==> src/rtl/lvds_rx_word_aligner.sv <==
// lvds_rx_word_aligner
//   Word aligner for one LVDS deserializer, running in its rx_outclock domain.
//   Bitslips the deserializer until the frame-clock lane carries FRAME_PATTERN,
//   then registers the data lanes and keeps watching the frame word for loss of
//   alignment.
// Ports
//   rx_clk        deserializer rx_outclock (only clock)
//   reset         asynchronous, active-high
//   rx_locked     deserializer PLL lock
//   rx_out        lane i at [i*DESER +: DESER]; frame-clock lane is lane NR_LANES
//   realign       single-cycle pulse forcing re-acquisition
//   rx_data_align registered bitslip request, high only while slipping
//   data_out      registered data lanes (1-cycle latency)
//   data_valid    data_out holds aligned sample data
//   aligned       alignment state reached
//   align_fail    sticky: 2*DESER slips in one attempt without aligning
//   slip_count    slips since reset, saturating at 255
module lvds_rx_word_aligner #(
  parameter int unsigned            NR_LANES      = 8,
  parameter int unsigned            DESER         = 6,
  parameter logic [DESER-1:0]       FRAME_PATTERN = 6'b111000,
  parameter int unsigned            SLIP_CYCLES   = 2,
  parameter int unsigned            SETTLE_CYCLES = 8,
  parameter int unsigned            LOCK_COUNT    = 16,
  parameter int unsigned            UNLOCK_ERRORS = 4
) (
  input  logic                            rx_clk,
  input  logic                            reset,
  input  logic                            rx_locked,
  input  logic [(NR_LANES+1)*DESER-1:0]   rx_out,
  input  logic                            realign,
  output logic                            rx_data_align,
  output logic [NR_LANES*DESER-1:0]       data_out,
  output logic                            data_valid,
  output logic                            aligned,
  output logic                            align_fail,
  output logic [7:0]                      slip_count
);

  localparam int unsigned TMAX       = (SLIP_CYCLES > SETTLE_CYCLES) ? SLIP_CYCLES : SETTLE_CYCLES;
  localparam int unsigned TW         = $clog2(TMAX + 1);
  localparam int unsigned MW         = $clog2(LOCK_COUNT + 1);
  localparam int unsigned EW         = $clog2(UNLOCK_ERRORS + 1);
  localparam int unsigned FAIL_SLIPS = 2 * DESER;
  localparam int unsigned AW         = $clog2(FAIL_SLIPS + 1);

  localparam logic [TW-1:0] SLIP_LAST   = TW'(SLIP_CYCLES - 1);
  localparam logic [TW-1:0] SETTLE_LAST = TW'(SETTLE_CYCLES - 1);
  localparam logic [MW-1:0] MATCH_DONE  = MW'(LOCK_COUNT);
  localparam logic [EW-1:0] ERR_LIMIT   = EW'(UNLOCK_ERRORS);
  localparam logic [AW-1:0] ATT_MAX     = AW'(FAIL_SLIPS);

  typedef enum logic [2:0] {
    WAIT_LOCK,
    CHECK,
    SLIP,
    SETTLE,
    LOCKED
  } state_t;

  state_t          state, state_n;
  logic [MW-1:0]   match_cnt, match_n;
  logic [EW-1:0]   err_cnt, err_n;
  logic [TW-1:0]   tmr, tmr_n;
  logic [AW-1:0]   att, att_n;
  logic [7:0]      slips_n;
  logic            fail_n;
  logic            fw_match;

  assign fw_match = (rx_out[NR_LANES*DESER +: DESER] == FRAME_PATTERN);

  always_comb begin
    state_n = state;
    match_n = match_cnt;
    err_n   = err_cnt;
    tmr_n   = tmr;
    att_n   = att;
    slips_n = slip_count;
    fail_n  = align_fail;

    if (!rx_locked) begin
      state_n = WAIT_LOCK;
      match_n = '0;
      err_n   = '0;
      att_n   = '0;
    end else if (realign && (state != WAIT_LOCK)) begin
      state_n = CHECK;
      match_n = '0;
      err_n   = '0;
      att_n   = '0;
    end else begin
      case (state)
        WAIT_LOCK: begin
          state_n = CHECK;
          match_n = '0;
        end
        CHECK: begin
          // The lock decision is taken on the cycle after the LOCK_COUNT-th
          // matching word has been counted.
          if (match_cnt == MATCH_DONE) begin
            state_n = LOCKED;
            err_n   = '0;
            att_n   = '0;
          end else if (fw_match) begin
            match_n = match_cnt + 1'b1;
          end else begin
            state_n = SLIP;
            match_n = '0;
            tmr_n   = '0;
            if (slip_count != 8'hFF) slips_n = slip_count + 8'd1;
            if (att != ATT_MAX) att_n = att + 1'b1;
            if (att_n == ATT_MAX) fail_n = 1'b1;
          end
        end
        SLIP: begin
          if (tmr == SLIP_LAST) begin
            state_n = SETTLE;
            tmr_n   = '0;
          end else begin
            tmr_n = tmr + 1'b1;
          end
        end
        SETTLE: begin
          if (tmr == SETTLE_LAST) begin
            state_n = CHECK;
            match_n = '0;
            tmr_n   = '0;
          end else begin
            tmr_n = tmr + 1'b1;
          end
        end
        LOCKED: begin
          if (fw_match) begin
            err_n = '0;
          end else if ((err_cnt + 1'b1) == ERR_LIMIT) begin
            state_n = CHECK;
            err_n   = '0;
            match_n = '0;
          end else begin
            err_n = err_cnt + 1'b1;
          end
        end
        default: state_n = WAIT_LOCK;
      endcase
    end
  end

  always_ff @(posedge rx_clk or posedge reset) begin
    if (reset) begin
      state         <= WAIT_LOCK;
      match_cnt     <= '0;
      err_cnt       <= '0;
      tmr           <= '0;
      att           <= '0;
      slip_count    <= '0;
      align_fail    <= 1'b0;
      rx_data_align <= 1'b0;
      aligned       <= 1'b0;
      data_valid    <= 1'b0;
      data_out      <= '0;
    end else begin
      state         <= state_n;
      match_cnt     <= match_n;
      err_cnt       <= err_n;
      tmr           <= tmr_n;
      att           <= att_n;
      slip_count    <= slips_n;
      align_fail    <= fail_n;
      // Outputs decoded from the next state so they line up with the state register.
      rx_data_align <= (state_n == SLIP);
      aligned       <= (state_n == LOCKED);
      data_valid    <= (state == LOCKED) && fw_match && rx_locked;
      data_out      <= rx_out[NR_LANES*DESER-1:0];
    end
  end

endmodule
==> config.mk <==
export PLATFORM = ihp-sg13g2
export DESIGN_NAME = lvds_rx_word_aligner
export DESIGN_NICKNAME = d
export VERILOG_FILES = /design/src/rtl/lvds_rx_word_aligner.sv
export SDC_FILE = /design/constraint.sdc
export NUM_CORES = 1
export LEC_CHECK = 0
export BUFFER_PORTS_ARGS = -buffer_cell sg13g2_buf_2
export CELL_PAD_IN_SITES_DETAIL_PLACEMENT = 1
export CELL_PAD_IN_SITES_GLOBAL_PLACEMENT = 2
export CORE_ASPECT_RATIO = 1.75
export CORE_MARGIN = 20
export CORE_UTILIZATION = 37
export CTS_BUF_LIST = sg13g2_buf_4 sg13g2_buf_8
export CTS_CLUSTER_DIAMETER = 50
export DETAILED_ROUTE_END_ITERATION = 12
export PLACE_DENSITY_LB_ADDON = 0.1
export SYNTH_ARGS = -nofsm -noshare
export SYNTH_HDL_FRONTEND = slang
export SYNTH_SLANG_ARGS = --single-unit
==> constraint.sdc <==
create_clock -name rx_clk -period 2.7 [get_ports rx_clk]
set_input_delay 0.405 -clock rx_clk [delete_from_list [all_inputs] [get_ports rx_clk]]
set_output_delay 0.405 -clock rx_clk [all_outputs]
set_load 0.005 [all_outputs]
==> results of run 1 <==
==> power groups by stage <==
| stage | Combinational [µW] | Clock [µW] | Sequential, µW |
|---|---|---|---|
| final | 199 | 742 | 1690 |
| after global routing | 222 | 800 | 1700 |
| after CTS | 204 | 759 | 1690 |
| after detailed placement | 203 | 0 | 1700 |
| after global placement | 201 | 0 | 1700 |
| after floorplan | 87.3 | 0 | 1700 |
==> registers in the layout, summed over array words and instances (netlist names) <==
signal         count
data_out          48
aligned            1
rx_data_align      1
align_fail         1
tmr                4
state              2
slip_count         8
att                4
data_valid         1
err_cnt            3
match_cnt          5
==> metrics by stage <==
step,instances,setup WS [ns],utilization
2_1_floorplan,242,0.7326,-
3_3_place_gp,369,1.120,0.4647
3_5_place_dp,369,1.087,0.4647
4_1_cts,388,1.288,0.4938
5_1_grt,388,1.175,0.4938
6_report,388,1.310,0.4938
==> metal layers <==
metal,vias up,GRT usage,share of wire
Metal4,0,0,0.010
Metal3,29,0.08397,0.36
Metal2,1022,0.2055,0.63
Metal5,-,0,0
Metal1,1209,-,-
==> final cells by class <==
class | count | share of cell area
flip-flops and latches | 78 | 0.5474
multi-input cells | 155 | 0.2225
repair buffers | 132 | 0.1679
clock buffers | 17 | 0.05745
inverters | 4 | 0.003119
clock inverters | 2 | 0.001560
==> critical path, stage by stage, from the launching register on <==
cell	delay, ns
sg13g2_dfrbpq_1	0.27
sg13g2_nor2_2	0.16
sg13g2_a21o_1	0.22
sg13g2_nand4_1	0.27
sg13g2_nor3_2	0.17
sg13g2_mux2_1	0.18
==> worst min path at each step <==
stage                               to  slack, ns  cells past startpoint
after floorplan             err_cnt[2]       0.25                      1
after global placement      align_fail       0.27                      1
after detailed placement    align_fail       0.27                      1
after CTS                 data_out[45]       0.25                      1
after global routing      data_out[35]       0.23                      1
final                     data_out[35]       0.26                      1
==> synthesized netlist by cell type (3+ instances only) <==
cell type and number:
sg13g2_a21o_1 11, sg13g2_a21oi_1 17, sg13g2_and2_1 6, sg13g2_buf_1 3
sg13g2_dfrbpq_1 78, sg13g2_inv_1 4, sg13g2_mux2_1 3, sg13g2_nand2_1 16
sg13g2_nand2b_1 8, sg13g2_nand3_1 12, sg13g2_nand3b_1 5, sg13g2_nand4_1 9
sg13g2_nor2_1 14, sg13g2_nor2b_1 6, sg13g2_nor3_1 6, sg13g2_o21ai_1 21
==> cell families (layout without fill, tap and decap cells) <==
kind of cell | Yosys count | after routing | synth area share
compound gates | 52 | 52 | 0.09620
xor+xnor | 3 | 3 | 0.007989
buf+inv | 9 | 155 | 0.01398
flops | 78 | 78 | 0.7011
mux | 3 | 3 | 0.009987
simple gates | 97 | 97 | 0.1708
==> report_table.html, run 1 <==
<table>
<tr><th>Metric</th><th>Value</th></tr>
<tr><th colspan="2">CTS</th></tr>
<tr><td>Resize count post-CTS</td><td>0</td></tr>
<tr><td>CTS buffer count</td><td>17</td></tr>
<tr><td># H-tree levels</td><td>4</td></tr>
<tr><td>Clk Latency, worst-skew pair</td><td>0.23 ns</td></tr>
<tr><td>CTS clk-pin slew, worst paths</td><td>~0.030 ns</td></tr>
<tr><td>TritonCTS clock tree</td><td>built</td></tr>
<tr><td>CTS Hold Bufs</td><td>0</td></tr>
<tr><td>Clock net sink count</td><td>78</td></tr>
<tr><td>Number of buffers on the longest clock path</td><td>2</td></tr>
<tr><td>Postcts setup bufs</td><td>0</td></tr>
<tr><td>Buffer cell driving the clock tree root</td><td>sg13g2_buf_8</td></tr>
<tr><th colspan="2">Yosys</th></tr>
<tr><td>Warnings from Yosys</td><td>1</td></tr>
<tr><td>Synthesized flop and latch total</td><td>78</td></tr>
<tr><td>Ranking of synthesized cells by area</td><td>sg13g2_dfrbpq_1 (70%), sg13g2_o21ai_1 (3.5%), sg13g2_a21oi_1 (2.8%)</td></tr>
<tr><td>Synth Instances</td><td>242</td></tr>
<tr><td>Area share of the largest cell type after synthesis</td><td>0.7011</td></tr>
<tr><td>Most area-hungry cell type in the Yosys netlist</td><td>sg13g2_dfrbpq_1</td></tr>
<tr><td>Yosys cell types</td><td>33</td></tr>
<tr><td>Post-synth design cell area</td><td>about 5500 µm²</td></tr>
<tr><td>Mapped Nets</td><td>300</td></tr>
<tr><td>Sequential area share after synthesis</td><td>0.7011</td></tr>
<tr><td>Predominant post-synthesis flop cell</td><td>sg13g2_dfrbpq_1</td></tr>
<tr><td>Mean area per synthesized cell</td><td>about 23 µm²</td></tr>
<tr><th colspan="2">Layout</th></tr>
<tr><td>Area of the multi-input gates</td><td>1553 µm²</td></tr>
<tr><td>Sequential cell area in the final layout</td><td>3821 µm²</td></tr>
<tr><td>Commonest non-fill, non-tap cell in the layout</td><td>sg13g2_buf_2</td></tr>
<tr><td>Diode insertion count for antenna repair</td><td>0</td></tr>
<tr><td>Fraction of layout instances using a drive strength above 1</td><td>0.3686</td></tr>
<tr><td>Number of fillers in the final layout</td><td>a little over 900</td></tr>
<tr><td>Final net count</td><td>446</td></tr>
<tr><td>Commonest non-fill, non-tap cells in the layout</td><td>sg13g2_buf_2 (118), sg13g2_dfrbpq_1 (78), sg13g2_o21ai_1 (21)</td></tr>
<tr><td>Final Cell Area</td><td>6980 µm²</td></tr>
<tr><td>Layout area overhead</td><td>28.06%</td></tr>
<tr><th colspan="2">Timing</th></tr>
<tr><td>RSZ-0062 raised after global routing</td><td>no</td></tr>
<tr><td>Minimum hold slack</td><td>0.2648 ns</td></tr>
<tr><td>Post-route fraction of the period consumed by the critical path</td><td>0.5147</td></tr>
<tr><td>Worst slew margin</td><td>0.8284</td></tr>
<tr><td>Pins over their fanout limit</td><td>1</td></tr>
<tr><td>Count of pins over their slew limit</td><td>0</td></tr>
<tr><td>Final setup violation count</td><td>0</td></tr>
<tr><td>Final hold vios</td><td>0</td></tr>
<tr><td>Slew of the pin with the lowest slew margin</td><td>0.4302 ns</td></tr>
<tr><td>Peak clock frequency supported by timing</td><td>719.6 MHz</td></tr>
<tr><td>Time the worst path needs with I/O delays and setup</td><td>1.390 ns</td></tr>
<tr><td>Setup TNS Final</td><td>0 ns</td></tr>
<tr><td>Post-Route Skew</td><td>0.005320 ns</td></tr>
<tr><th colspan="2">Global routing</th></tr>
<tr><td>Pin count of the biggest net entering global routing</td><td>17</td></tr>
<tr><td>Antenna violations before repair</td><td>0</td></tr>
<tr><td>Combined global-route utilization of all metal layers</td><td>0.06808</td></tr>
<tr><td>Overflow left after global routing</td><td>0</td></tr>
<tr><td>First-pass GRT wire length</td><td>approximately 19,000 µm</td></tr>
<tr><td>Vias in the first global route</td><td>2,339</td></tr>
<tr><th colspan="2">Floorplanning</th></tr>
<tr><td>Placement Rows</td><td>41</td></tr>
<tr><td>Starting density of the core</td><td>0.3856</td></tr>
<tr><td>Die boundary height</td><td>200.6 µm</td></tr>
<tr><td>Count of boundary I/O pins</td><td>about 120</td></tr>
<tr><td>Core footprint</td><td>around 14,000 µm²</td></tr>
<tr><td>Tapcell count</td><td>0</td></tr>
<tr><td>Die Span X</td><td>about 130 µm</td></tr>
<tr><td>Overall die area</td><td>26,420 µm²</td></tr>
<tr><th colspan="2">Setup path</th></tr>
<tr><td>Worst endpoint data arrival time</td><td>1.50 ns</td></tr>
<tr><td>Logic depth of the worst register-to-register path</td><td>5</td></tr>
<tr><td>RR Startpoint</td><td>state[0]</td></tr>
<tr><td>Critical register-to-register path endpoint</td><td>slip_count[6]</td></tr>
<tr><td>Startpoint kind of the worst setup timing path</td><td>flip-flop</td></tr>
<tr><td>Crit path to</td><td>slip_count[6]</td></tr>
<tr><td>Maximum fanout encountered on the critical timing path</td><td>8</td></tr>
<tr><td>R2r setup slk</td><td>1.31 ns</td></tr>
<tr><td>Setup crit end kind</td><td>flip-flop</td></tr>
<tr><td>Launching element of the worst setup path</td><td>state[0]</td></tr>
<tr><td>Type of the setup path with the least slack</td><td>flip-flop to flip-flop</td></tr>
<tr><td>Required time at the endpoint of the critical path</td><td>2.81 ns</td></tr>
<tr><th colspan="2">Routing</th></tr>
<tr><td>Metal4 WL</td><td>134 µm</td></tr>
<tr><td>DR vias</td><td>2,260</td></tr>
<tr><td>Final wirelength</td><td>12,900 µm</td></tr>
<tr><td>Average wire per standard cell</td><td>33.24 µm</td></tr>
<tr><td>Number of search-and-repair iterations in the first detailed-routing pass</td><td>6</td></tr>
<tr><td>Violation count after the first detailed-routing iteration</td><td>between 100 and 150</td></tr>
<tr><td>Routed Metal3 length</td><td>4604 µm</td></tr>
<tr><td>Count of nets left with antenna violations after detail routing</td><td>0</td></tr>
<tr><td>WL Metal2</td><td>8158 µm</td></tr>
<tr><td>DR vias/cell</td><td>5.825</td></tr>
<tr><td>DRC Markers</td><td>0</td></tr>
<tr><th colspan="2">Min path</th></tr>
<tr><td>Hold_sp</td><td>rx_out[35]</td></tr>
<tr><td>Hold Path Class</td><td>input port to flip-flop</td></tr>
<tr><th colspan="2">Status</th></tr>
<tr><td>Violations in the final reports</td><td>max-fanout violations</td></tr>
<tr><td>Result of the run</td><td>finished, violations left</td></tr>
<tr><th colspan="2">Pwr</th></tr>
<tr><td>Cell Pwr Density</td><td>376.6 nW/µm²</td></tr>
<tr><td>Max VDD drop</td><td>0.003796 V</td></tr>
<tr><td>Leak</td><td>~0.46 µW</td></tr>
<tr><td>Clk pwr share</td><td>0.282</td></tr>
<tr><td>Fraction of power spent switching nets</td><td>0.1644</td></tr>
<tr><td>Switching pwr</td><td>~430 µW</td></tr>
<tr><td>Power share of the combinational group</td><td>0.076</td></tr>
<tr><td>Sequential Power Share</td><td>0.642</td></tr>
<tr><td>Final Power</td><td>approximately 2600 µW</td></tr>
<tr><td>Internal power</td><td>2196 µW</td></tr>
<tr><th colspan="2">Flow run</th></tr>
<tr><td>Number of max-cap violations</td><td>0</td></tr>
<tr><th colspan="2">Placed design</th></tr>
<tr><td>Total of buffers placed on input and output ports</td><td>117</td></tr>
<tr><td>Placement Cell Area</td><td>roughly 6600 µm²</td></tr>
<tr><td>Gp weighted congestion</td><td>0.5626</td></tr>
<tr><td>Detailed placer's ending HPWL</td><td>between 10,000 and 15,000 µm</td></tr>
</table>
Note: power is estimated with default switching activity, not from simulation.
==> inputs of run 2 (changes only) <==
CORE_UTILIZATION = 34   (was 37)
clock period = 1.4 ns   (was 2.7 ns; I/O delays follow)
==> run 2 against run 1 <==
Net effect: the flow still finishes with violations (max-fanout violations); register-to-register slack lost 1.2 ns; largest cell class unchanged; total power increased by 95%; sequential share of layout area is 1.4 points lower; highest routed layer unchanged; count of clock-buffer cells in the layout unchanged; final cell count grew 6.2%; clock skew shrank 0.0015 ns; critical path type unchanged; sequential power grew 92%; die area up 6.6%; via count is 3.8% higher; clock power rose by 98%; non-clock buffer count rose by 24; routed wire length about the same.
==> report_table.html, run 2 (same netlist as run 1, synthesis figures left out) <==
<table>
<tr><th>Metric</th><th>Value</th></tr>
<tr><th colspan="2">Status</th></tr>
<tr><td>Result of the run</td><td>finished, violations left</td></tr>
<tr><td>Violations in the final reports</td><td>max-fanout violations</td></tr>
<tr><th colspan="2">Routing</th></tr>
<tr><td>Count of nets left with antenna violations after detail routing</td><td>0 (unchanged)</td></tr>
<tr><td>DR vias/cell</td><td>5.692 (-2.3%)</td></tr>
<tr><td>DR vias</td><td>2,345 (+3.8%)</td></tr>
<tr><td>Final wirelength</td><td>12,910 µm (about the same)</td></tr>
<tr><td>DRC Markers</td><td>0 (unchanged)</td></tr>
<tr><td>Number of search-and-repair iterations in the first detailed-routing pass</td><td>4 (-2)</td></tr>
<tr><td>Violation count after the first detailed-routing iteration</td><td>101 (unchanged)</td></tr>
<tr><td>Average wire per standard cell</td><td>31.33 µm (-5.7%)</td></tr>
<tr><th colspan="2">Pwr</th></tr>
<tr><td>Cell Pwr Density</td><td>716.2 nW/µm² (+90%)</td></tr>
<tr><td>Switching pwr</td><td>880.4 µW (+100%)</td></tr>
<tr><td>Sequential Power Share</td><td>0.633 (-0.009)</td></tr>
<tr><td>Max VDD drop</td><td>0.006332 V (+67%)</td></tr>
<tr><td>Internal power</td><td>4253 µW (+94%)</td></tr>
<tr><td>Power share of the combinational group</td><td>0.081 (+0.005)</td></tr>
<tr><td>Fraction of power spent switching nets</td><td>0.1715 (+0.007055)</td></tr>
<tr><td>Leak</td><td>0.5332 µW (+17%)</td></tr>
<tr><td>Clk pwr share</td><td>0.286 (+0.004)</td></tr>
<tr><td>Final Power</td><td>5134 µW (+95%)</td></tr>
<tr><th colspan="2">Flow run</th></tr>
<tr><td>Number of max-cap violations</td><td>0 (unchanged)</td></tr>
<tr><th colspan="2">Timing</th></tr>
<tr><td>Post-Route Skew</td><td>0.003868 ns (-0.001451 ns)</td></tr>
<tr><td>Count of pins over their slew limit</td><td>0 (unchanged)</td></tr>
<tr><td>Pins over their fanout limit</td><td>1 (unchanged)</td></tr>
<tr><td>Peak clock frequency supported by timing</td><td>791.0 MHz (+9.9%)</td></tr>
<tr><td>Slew of the pin with the lowest slew margin</td><td>0.3127 ns (-0.1175 ns)</td></tr>
<tr><td>Final setup slack of the worst path</td><td>0.1358 ns (-1.175 ns)</td></tr>
<tr><td>Final hold vios</td><td>0 (unchanged)</td></tr>
<tr><td>Final setup violation count</td><td>0 (unchanged)</td></tr>
<tr><td>Time the worst path needs with I/O delays and setup</td><td>1.264 ns (-0.1254 ns)</td></tr>
<tr><td>Post-route fraction of the period consumed by the critical path</td><td>0.9030 (+0.3883)</td></tr>
<tr><td>Worst slew margin</td><td>0.8753 (+0.04688)</td></tr>
<tr><th colspan="2">Global routing</th></tr>
<tr><td>Metal2 Use GR</td><td>0.1818 (-0.02371)</td></tr>
<tr><td>First-pass GRT wire length</td><td>19,190 µm (+3.2%)</td></tr>
<tr><td>Combined global-route utilization of all metal layers</td><td>0.06470 (-0.003376)</td></tr>
<tr><td>Top Usage Layer GRT</td><td>Metal2</td></tr>
<tr><td>Metal4 Usage GRT</td><td>0.001162 (+0.001162)</td></tr>
<tr><td>Overflow left after global routing</td><td>0 (unchanged)</td></tr>
<tr><td>Antenna violations before repair</td><td>0 (unchanged)</td></tr>
<tr><td>Pin count of the biggest net entering global routing</td><td>17 (unchanged)</td></tr>
<tr><td>Vias in the first global route</td><td>2,534 (+8.3%)</td></tr>
<tr><td>Metal3 layer usage reported by global route</td><td>0.08669 (+0.002721)</td></tr>
<tr><th colspan="2">Setup path</th></tr>
<tr><td>Required time at the endpoint of the critical path</td><td>1.51 ns (-1.30 ns)</td></tr>
<tr><td>Cell-by-cell trace of the critical path</td><td>nand2b_2 &gt; or2_2 &gt; nor4_2 &gt; nand4_1 &gt; mux2_1</td></tr>
<tr><td>Setup crit end kind</td><td>flip-flop</td></tr>
<tr><td>Cell with the largest stage delay on the worst path</td><td>sg13g2_dfrbpq_1</td></tr>
<tr><td>Crit-path max cell delay</td><td>0.26 ns (about the same)</td></tr>
<tr><td>Type of the setup path with the least slack</td><td>flip-flop to flip-flop</td></tr>
<tr><td>Maximum fanout encountered on the critical timing path</td><td>6 (-2)</td></tr>
<tr><td>Startpoint kind of the worst setup timing path</td><td>flip-flop</td></tr>
<tr><td>Worst endpoint data arrival time</td><td>1.37 ns (-0.13 ns)</td></tr>
<tr><th colspan="2">Layout</th></tr>
<tr><td>Largest register by flop count</td><td>data_out</td></tr>
<tr><td>Diode insertion count for antenna repair</td><td>0 (unchanged)</td></tr>
<tr><td>Commonest non-fill, non-tap cells in the layout</td><td>sg13g2_buf_2 (121), sg13g2_dfrbpq_1 (78), sg13g2_buf_1 (34)</td></tr>
<tr><td>Number of fillers in the final layout</td><td>1,022 (+11%)</td></tr>
<tr><td>Final net count</td><td>470 (+5.4%)</td></tr>
<tr><td>Largest regs</td><td>data_out (48), slip_count (8), match_cnt (5)</td></tr>
<tr><td>Final core utilization</td><td>0.4617 (-0.03211)</td></tr>
<tr><td>Fraction of layout instances using a drive strength above 1</td><td>0.3592 (-0.009333)</td></tr>
<tr><td>Flip-flop count of the largest register after layout</td><td>48 (unchanged)</td></tr>
<tr><td>Commonest non-fill, non-tap cell in the layout</td><td>sg13g2_buf_2</td></tr>
<tr><td>Layout area overhead</td><td>31.52%</td></tr>
<tr><th colspan="2">Floorplanning</th></tr>
<tr><td>Die Span X</td><td>135.7 µm (+3.0%)</td></tr>
<tr><td>Die boundary height</td><td>207.5 µm (+3.5%)</td></tr>
<tr><td>Core footprint</td><td>15,530 µm² (+9.8%)</td></tr>
<tr><td>Placement Rows</td><td>43 (+4.9%)</td></tr>
<tr><td>Count of boundary I/O pins</td><td>118 (unchanged)</td></tr>
<tr><td>Starting density of the core</td><td>0.3511 (-0.03456)</td></tr>
<tr><td>Overall die area</td><td>28,160 µm² (+6.6%)</td></tr>
<tr><td>Tapcell count</td><td>0 (unchanged)</td></tr>
<tr><th colspan="2">CTS</th></tr>
<tr><td>CTS buffer count</td><td>17 (unchanged)</td></tr>
<tr><td>TritonCTS clock tree</td><td>built</td></tr>
<tr><td>Clk Latency, worst-skew pair</td><td>0.22 ns (about the same)</td></tr>
<tr><td># H-tree levels</td><td>4 (unchanged)</td></tr>
<tr><td>CTS clk-pin slew, worst paths</td><td>0.03 ns (about the same)</td></tr>
<tr><td>Buffer cell driving the clock tree root</td><td>sg13g2_buf_8</td></tr>
<tr><td>Number of buffers on the longest clock path</td><td>2 (unchanged)</td></tr>
<tr><td>Clock net sink count</td><td>78 (unchanged)</td></tr>
<tr><th colspan="2">Placed design</th></tr>
<tr><td>Detailed placer's ending HPWL</td><td>10,420 µm (-2.0%)</td></tr>
<tr><td>Total of buffers placed on input and output ports</td><td>117 (unchanged)</td></tr>
<tr><td>Worst slack at placement</td><td>0.07617 ns (-1.011 ns)</td></tr>
<tr><td>Gp weighted congestion</td><td>0.4789 (-15%)</td></tr>
<tr><th colspan="2">Min path</th></tr>
<tr><td>Hold Path Class</td><td>input port to flip-flop</td></tr>
</table>
run 2: changes by cell type in the layout (fill, tap and decap cells not counted), sizes merged:
cell,change
buf,+24
run 2: power groups by stage:
stage / clock [µW] / combinational [µW] / sequential [µW]
after floorplan: 0 / 168 / 3260
after global placement: 0 / 407 / 3280
after detailed placement: 0 / 412 / 3280
after CTS: 1520 / 414 / 3250
after global routing: 1610 / 463 / 3270
final: 1470 / 416 / 3250
run 2: cell type report:
class / count / area, µm² / area share
Clock inverter: 2 / 10.89 / 0.001519
Timing Repair Buffer: 156 / 1359 / 0.1896
Inverter: 4 / 23.59 / 0.003290
Multi-Input combinational cell: 155 / 1553 / 0.2167
Clock buffer: 17 / 401.0 / 0.05594
Sequential cell: 78 / 3821 / 0.5330
run 2: per-layer routing:
metal | routed length, µm | share of wire
Metal2 | 7781 | 0.60
Metal3 | 4929 | 0.38
Metal4 | 198 | 0.015
Metal5 | 0 | 0
run 2: stage by stage:
step	hold WS (ns)	std cells	cell area [µm²]	TNS, ns
floorplan	0.2422	242	5452	0
global placement	0.2688	386	6706	0
detailed placement	0.2696	386	6706	0
CTS	0.04734	405	7118	0
global route	0.04158	412	7169	-0.01672
finish	0.07186	412	7169	0
run 2: final timing paths:
check / end / start / cells after the start / slack [ns]
setup / recovery: slip_count[5] / state[0] / 5 / 0.14
hold / removal: data_out[37] / rx_out[37] / 1 / 0.07
setup reg to reg: slip_count[5] / state[0] / 5 / 0.14
hold reg to reg: err_cnt[2] / err_cnt[2] / 1 / 0.28
max in group asynchronous: data_out[40] / reset / 4 / 0.72
min in group asynchronous: data_out[6] / reset / 2 / 0.25
run 2: repair_timing:
action	4_1_cts	5_1_grt
setup buffers	0	7
resized for setup	0	0
hold buffers	0	0
endpoints found under the setup margin	0	2
run 2: worst max-delay path, delay by kind of cell, from the launching register on:
family           cells  cell delay, ns
DFF                  1            0.26
and+or+nand+nor      4            0.73
muxes                1            0.16
==> inputs of run 3 (changes only) <==
CELL_PAD_IN_SITES_DETAIL_PLACEMENT = default   (was 1)
CELL_PAD_IN_SITES_GLOBAL_PLACEMENT = default   (was 2)
CORE_UTILIZATION = 35   (was 34)
PLACE_DENSITY_LB_ADDON = default   (was 0.1)
clock period = 1.29 ns   (was 1.4 ns; I/O delays follow)
==> run 3 against run 2 <==
Net effect: the flow still finishes with violations (max-fanout violations); first-iteration DRC count rose by 2.0%; flip-flop and latch count is the same; maximum frequency increased by 6.4%; via count up 1.4%; die area fell by 2.2%; critical path type unchanged; largest cell class unchanged.
==> report_table.html, run 3 (same netlist as run 1, synthesis figures left out) <==
<table>
<tr><th>Metric</th><th>Value</th></tr>
<tr><th colspan="2">CTS</th></tr>
<tr><td>CTS clk-pin slew, worst paths</td><td>0.03 ns (about the same)</td></tr>
<tr><td>Resize count post-CTS</td><td>0 (unchanged)</td></tr>
<tr><td># H-tree levels</td><td>4 (unchanged)</td></tr>
<tr><td>TritonCTS clock tree</td><td>built</td></tr>
<tr><td>Postcts setup bufs</td><td>0 (unchanged)</td></tr>
<tr><td>CTS Hold Bufs</td><td>0 (unchanged)</td></tr>
<tr><td>Number of buffers on the longest clock path</td><td>2 (unchanged)</td></tr>
<tr><td>Buffer cell driving the clock tree root</td><td>sg13g2_buf_8</td></tr>
<tr><td>CTS buffer count</td><td>17 (unchanged)</td></tr>
<tr><td>Clock net sink count</td><td>78 (unchanged)</td></tr>
<tr><td>Clk Latency, worst-skew pair</td><td>0.22 ns (about the same)</td></tr>
<tr><th colspan="2">Setup path</th></tr>
<tr><td>Setup crit end kind</td><td>flip-flop</td></tr>
<tr><td>Type of the setup path with the least slack</td><td>flip-flop to flip-flop</td></tr>
<tr><td>Maximum fanout encountered on the critical timing path</td><td>6 (unchanged)</td></tr>
<tr><td>Worst endpoint data arrival time</td><td>1.29 ns (-0.08 ns)</td></tr>
<tr><td>Required time at the endpoint of the critical path</td><td>1.40 ns (-0.11 ns)</td></tr>
<tr><td>Startpoint kind of the worst setup timing path</td><td>flip-flop</td></tr>
<tr><th colspan="2">Layout</th></tr>
<tr><td>Commonest non-fill, non-tap cell in the layout</td><td>sg13g2_buf_2</td></tr>
<tr><td>Largest regs</td><td>data_out (48), slip_count (8), match_cnt (5)</td></tr>
<tr><td>Final core utilization</td><td>0.4801 (+0.01835)</td></tr>
<tr><td>Commonest non-fill, non-tap cells in the layout</td><td>sg13g2_buf_2 (122), sg13g2_dfrbpq_1 (78), sg13g2_buf_1 (33)</td></tr>
<tr><td>Layout area overhead</td><td>31.56% (about the same)</td></tr>
<tr><td>Sequential cell area in the final layout</td><td>3821 µm² (unchanged)</td></tr>
<tr><td>Area of the multi-input gates</td><td>1553 µm² (unchanged)</td></tr>
<tr><td>Largest register by flop count</td><td>data_out</td></tr>
<tr><td>Number of fillers in the final layout</td><td>868 (-15%)</td></tr>
<tr><td>Fraction of layout instances using a drive strength above 1</td><td>0.3617 (+0.002427)</td></tr>
<tr><td>Diode insertion count for antenna repair</td><td>0 (unchanged)</td></tr>
<tr><td>Flip-flop count of the largest register after layout</td><td>48 (unchanged)</td></tr>
<tr><td>Final net count</td><td>470 (unchanged)</td></tr>
<tr><th colspan="2">Pwr</th></tr>
<tr><td>Switching pwr</td><td>909.6 µW (+3.3%)</td></tr>
<tr><td>Cell Pwr Density</td><td>770.2 nW/µm² (+7.5%)</td></tr>
<tr><td>Internal power</td><td>4613 µW (+8.5%)</td></tr>
<tr><td>Leak</td><td>0.5297 µW (-0.65%)</td></tr>
<tr><td>Sequential Power Share</td><td>0.639 (+0.006)</td></tr>
<tr><td>Max VDD drop</td><td>0.007068 V (+12%)</td></tr>
<tr><td>Fraction of power spent switching nets</td><td>0.1647 (-0.006788)</td></tr>
<tr><td>Power share of the combinational group</td><td>0.079 (-0.002)</td></tr>
<tr><td>Clk pwr share</td><td>0.282 (-0.004)</td></tr>
<tr><th colspan="2">Timing</th></tr>
<tr><td>Final setup violation count</td><td>0 (unchanged)</td></tr>
<tr><td>Peak clock frequency supported by timing</td><td>841.8 MHz (+6.4%)</td></tr>
<tr><td>Time the worst path needs with I/O delays and setup</td><td>1.188 ns (-0.07629 ns)</td></tr>
<tr><td>RSZ-0062 raised after global routing</td><td>no</td></tr>
<tr><td>Setup TNS Final</td><td>0 ns (unchanged)</td></tr>
<tr><td>Slew of the pin with the lowest slew margin</td><td>0.2724 ns (-0.04028 ns)</td></tr>
<tr><td>Pins over their fanout limit</td><td>1 (unchanged)</td></tr>
<tr><td>Worst slew margin</td><td>0.8914 (+0.01606)</td></tr>
<tr><td>Final hold vios</td><td>0 (unchanged)</td></tr>
<tr><td>Count of pins over their slew limit</td><td>0 (unchanged)</td></tr>
<tr><td>Post-route fraction of the period consumed by the critical path</td><td>0.9209 (+0.01787)</td></tr>
<tr><td>Post-Route Skew</td><td>0.004813 ns (+0.0009450 ns)</td></tr>
<tr><th colspan="2">Flow run</th></tr>
<tr><td>Number of max-cap violations</td><td>0 (unchanged)</td></tr>
<tr><th colspan="2">Floorplanning</th></tr>
<tr><td>Placement Rows</td><td>42 (-2.3%)</td></tr>
<tr><td>Die boundary height</td><td>205.1 µm (-1.2%)</td></tr>
<tr><td>Tapcell count</td><td>0 (unchanged)</td></tr>
<tr><td>Die Span X</td><td>134.3 µm (-1.0%)</td></tr>
<tr><td>Starting density of the core</td><td>0.3649 (+0.01386)</td></tr>
<tr><td>Count of boundary I/O pins</td><td>118 (unchanged)</td></tr>
<tr><td>Core footprint</td><td>14,940 µm² (-3.8%)</td></tr>
<tr><td>Overall die area</td><td>27,550 µm² (-2.2%)</td></tr>
<tr><th colspan="2">Placed design</th></tr>
<tr><td>Detailed placer's ending HPWL</td><td>9752 µm (-6.4%)</td></tr>
<tr><td>Total of buffers placed on input and output ports</td><td>117 (unchanged)</td></tr>
<tr><td>Gp weighted congestion</td><td>0.5139 (+7.3%)</td></tr>
<tr><th colspan="2">Routing</th></tr>
<tr><td>Number of search-and-repair iterations in the first detailed-routing pass</td><td>4 (unchanged)</td></tr>
<tr><td>Count of nets left with antenna violations after detail routing</td><td>0 (unchanged)</td></tr>
<tr><td>DR vias/cell</td><td>5.772 (+1.4%)</td></tr>
<tr><td>Violation count after the first detailed-routing iteration</td><td>103 (+2.0%)</td></tr>
<tr><td>Routed Metal3 length</td><td>4009 µm (-19%)</td></tr>
<tr><td>Metal4 WL</td><td>443 µm (+120%)</td></tr>
<tr><td>Average wire per standard cell</td><td>28.74 µm (-8.3%)</td></tr>
<tr><td>DRC Markers</td><td>0 (unchanged)</td></tr>
<tr><td>Final wirelength</td><td>11,840 µm (-8.3%)</td></tr>
<tr><td>DR vias</td><td>2,378 (+1.4%)</td></tr>
<tr><td>WL Metal2</td><td>7388 µm (-5.1%)</td></tr>
<tr><th colspan="2">Status</th></tr>
<tr><td>Result of the run</td><td>finished, violations left</td></tr>
<tr><td>Violations in the final reports</td><td>max-fanout violations</td></tr>
<tr><th colspan="2">Global routing</th></tr>
<tr><td>Vias in the first global route</td><td>2,315 (-8.6%)</td></tr>
<tr><td>Combined global-route utilization of all metal layers</td><td>0.06028 (-0.004419)</td></tr>
<tr><td>First-pass GRT wire length</td><td>17,420 µm (-9.2%)</td></tr>
<tr><td>Pin count of the biggest net entering global routing</td><td>17 (unchanged)</td></tr>
<tr><td>Overflow left after global routing</td><td>0 (unchanged)</td></tr>
<tr><td>Antenna violations before repair</td><td>0 (unchanged)</td></tr>
<tr><th colspan="2">Min path</th></tr>
<tr><td>Hold Path Class</td><td>input port to flip-flop</td></tr>
</table>
run 3: final cells by class:
cell class / instances / area share
clock buffer: 17 / 0.05592
clock inverter: 2 / 0.001518
inverter: 4 / 0.003289
multi-input combinational: 155 / 0.2166
sequential: 78 / 0.5329
timing repair buffer: 156 / 0.1898
run 3: per-stage QoR:
stage	setup slack, ns	power [µW]	hold slack [ns]	instance area [µm²]	cells
6_report	0.1020	5523	0.05481	7171	412
4_1_cts	0.1016	5565	0.03929	7171	412
3_5_place_dp	0.06184	4000	0.2785	6759	393
3_3_place_gp	0.09771	3991	0.2666	6759	393
5_1_grt	0.01202	5717	0.01941	7171	412
2_1_floorplan	0.1230	3726	0.2257	5452	242
run 3: per-layer routing:
metal | share of wire | global-route usage | up-vias
Metal3 | 0.34 | 0.06872 | 61
Metal1 | - | - | 1256
Metal2 | 0.62 | 0.1846 | 1061
Metal5 | 0 | 0 | -
Metal4 | 0.037 | 0.002035 | 0
run 3: power by group through the flow:
stage	Combinational [µW]	Clock [µW]	Sequential, µW
after floorplan	183	0	3540
after global placement	437	0	3550
after detailed placement	444	0	3560
after CTS	446	1590	3530
after global routing	486	1690	3540
final	436	1560	3530
run 3: worst paths after layout:
| kind | from | endpoint | slack [ns] | cells past startpoint |
|---|---|---|---|---|
| setup / recovery | state[0] | slip_count[5] | 0.10 | 5 |
| hold / removal | rx_out[3] | data_out[3] | 0.05 | 1 |
| setup reg to reg | state[0] | slip_count[5] | 0.10 | 5 |
| hold reg to reg | err_cnt[2] | err_cnt[2] | 0.28 | 1 |
| max in group asynchronous | reset | data_out[21] | 0.65 | 4 |
| min in group asynchronous | reset | err_cnt[2] | 0.22 | 2 |
run 3: worst max-delay path, cell delays in order (launching register included):
cell	delay, ns
sg13g2_dfrbpq_1	0.25
sg13g2_nand2b_2	0.12
sg13g2_or2_2	0.19
sg13g2_nor4_2	0.19
sg13g2_nand4_1	0.17
sg13g2_mux2_1	0.16
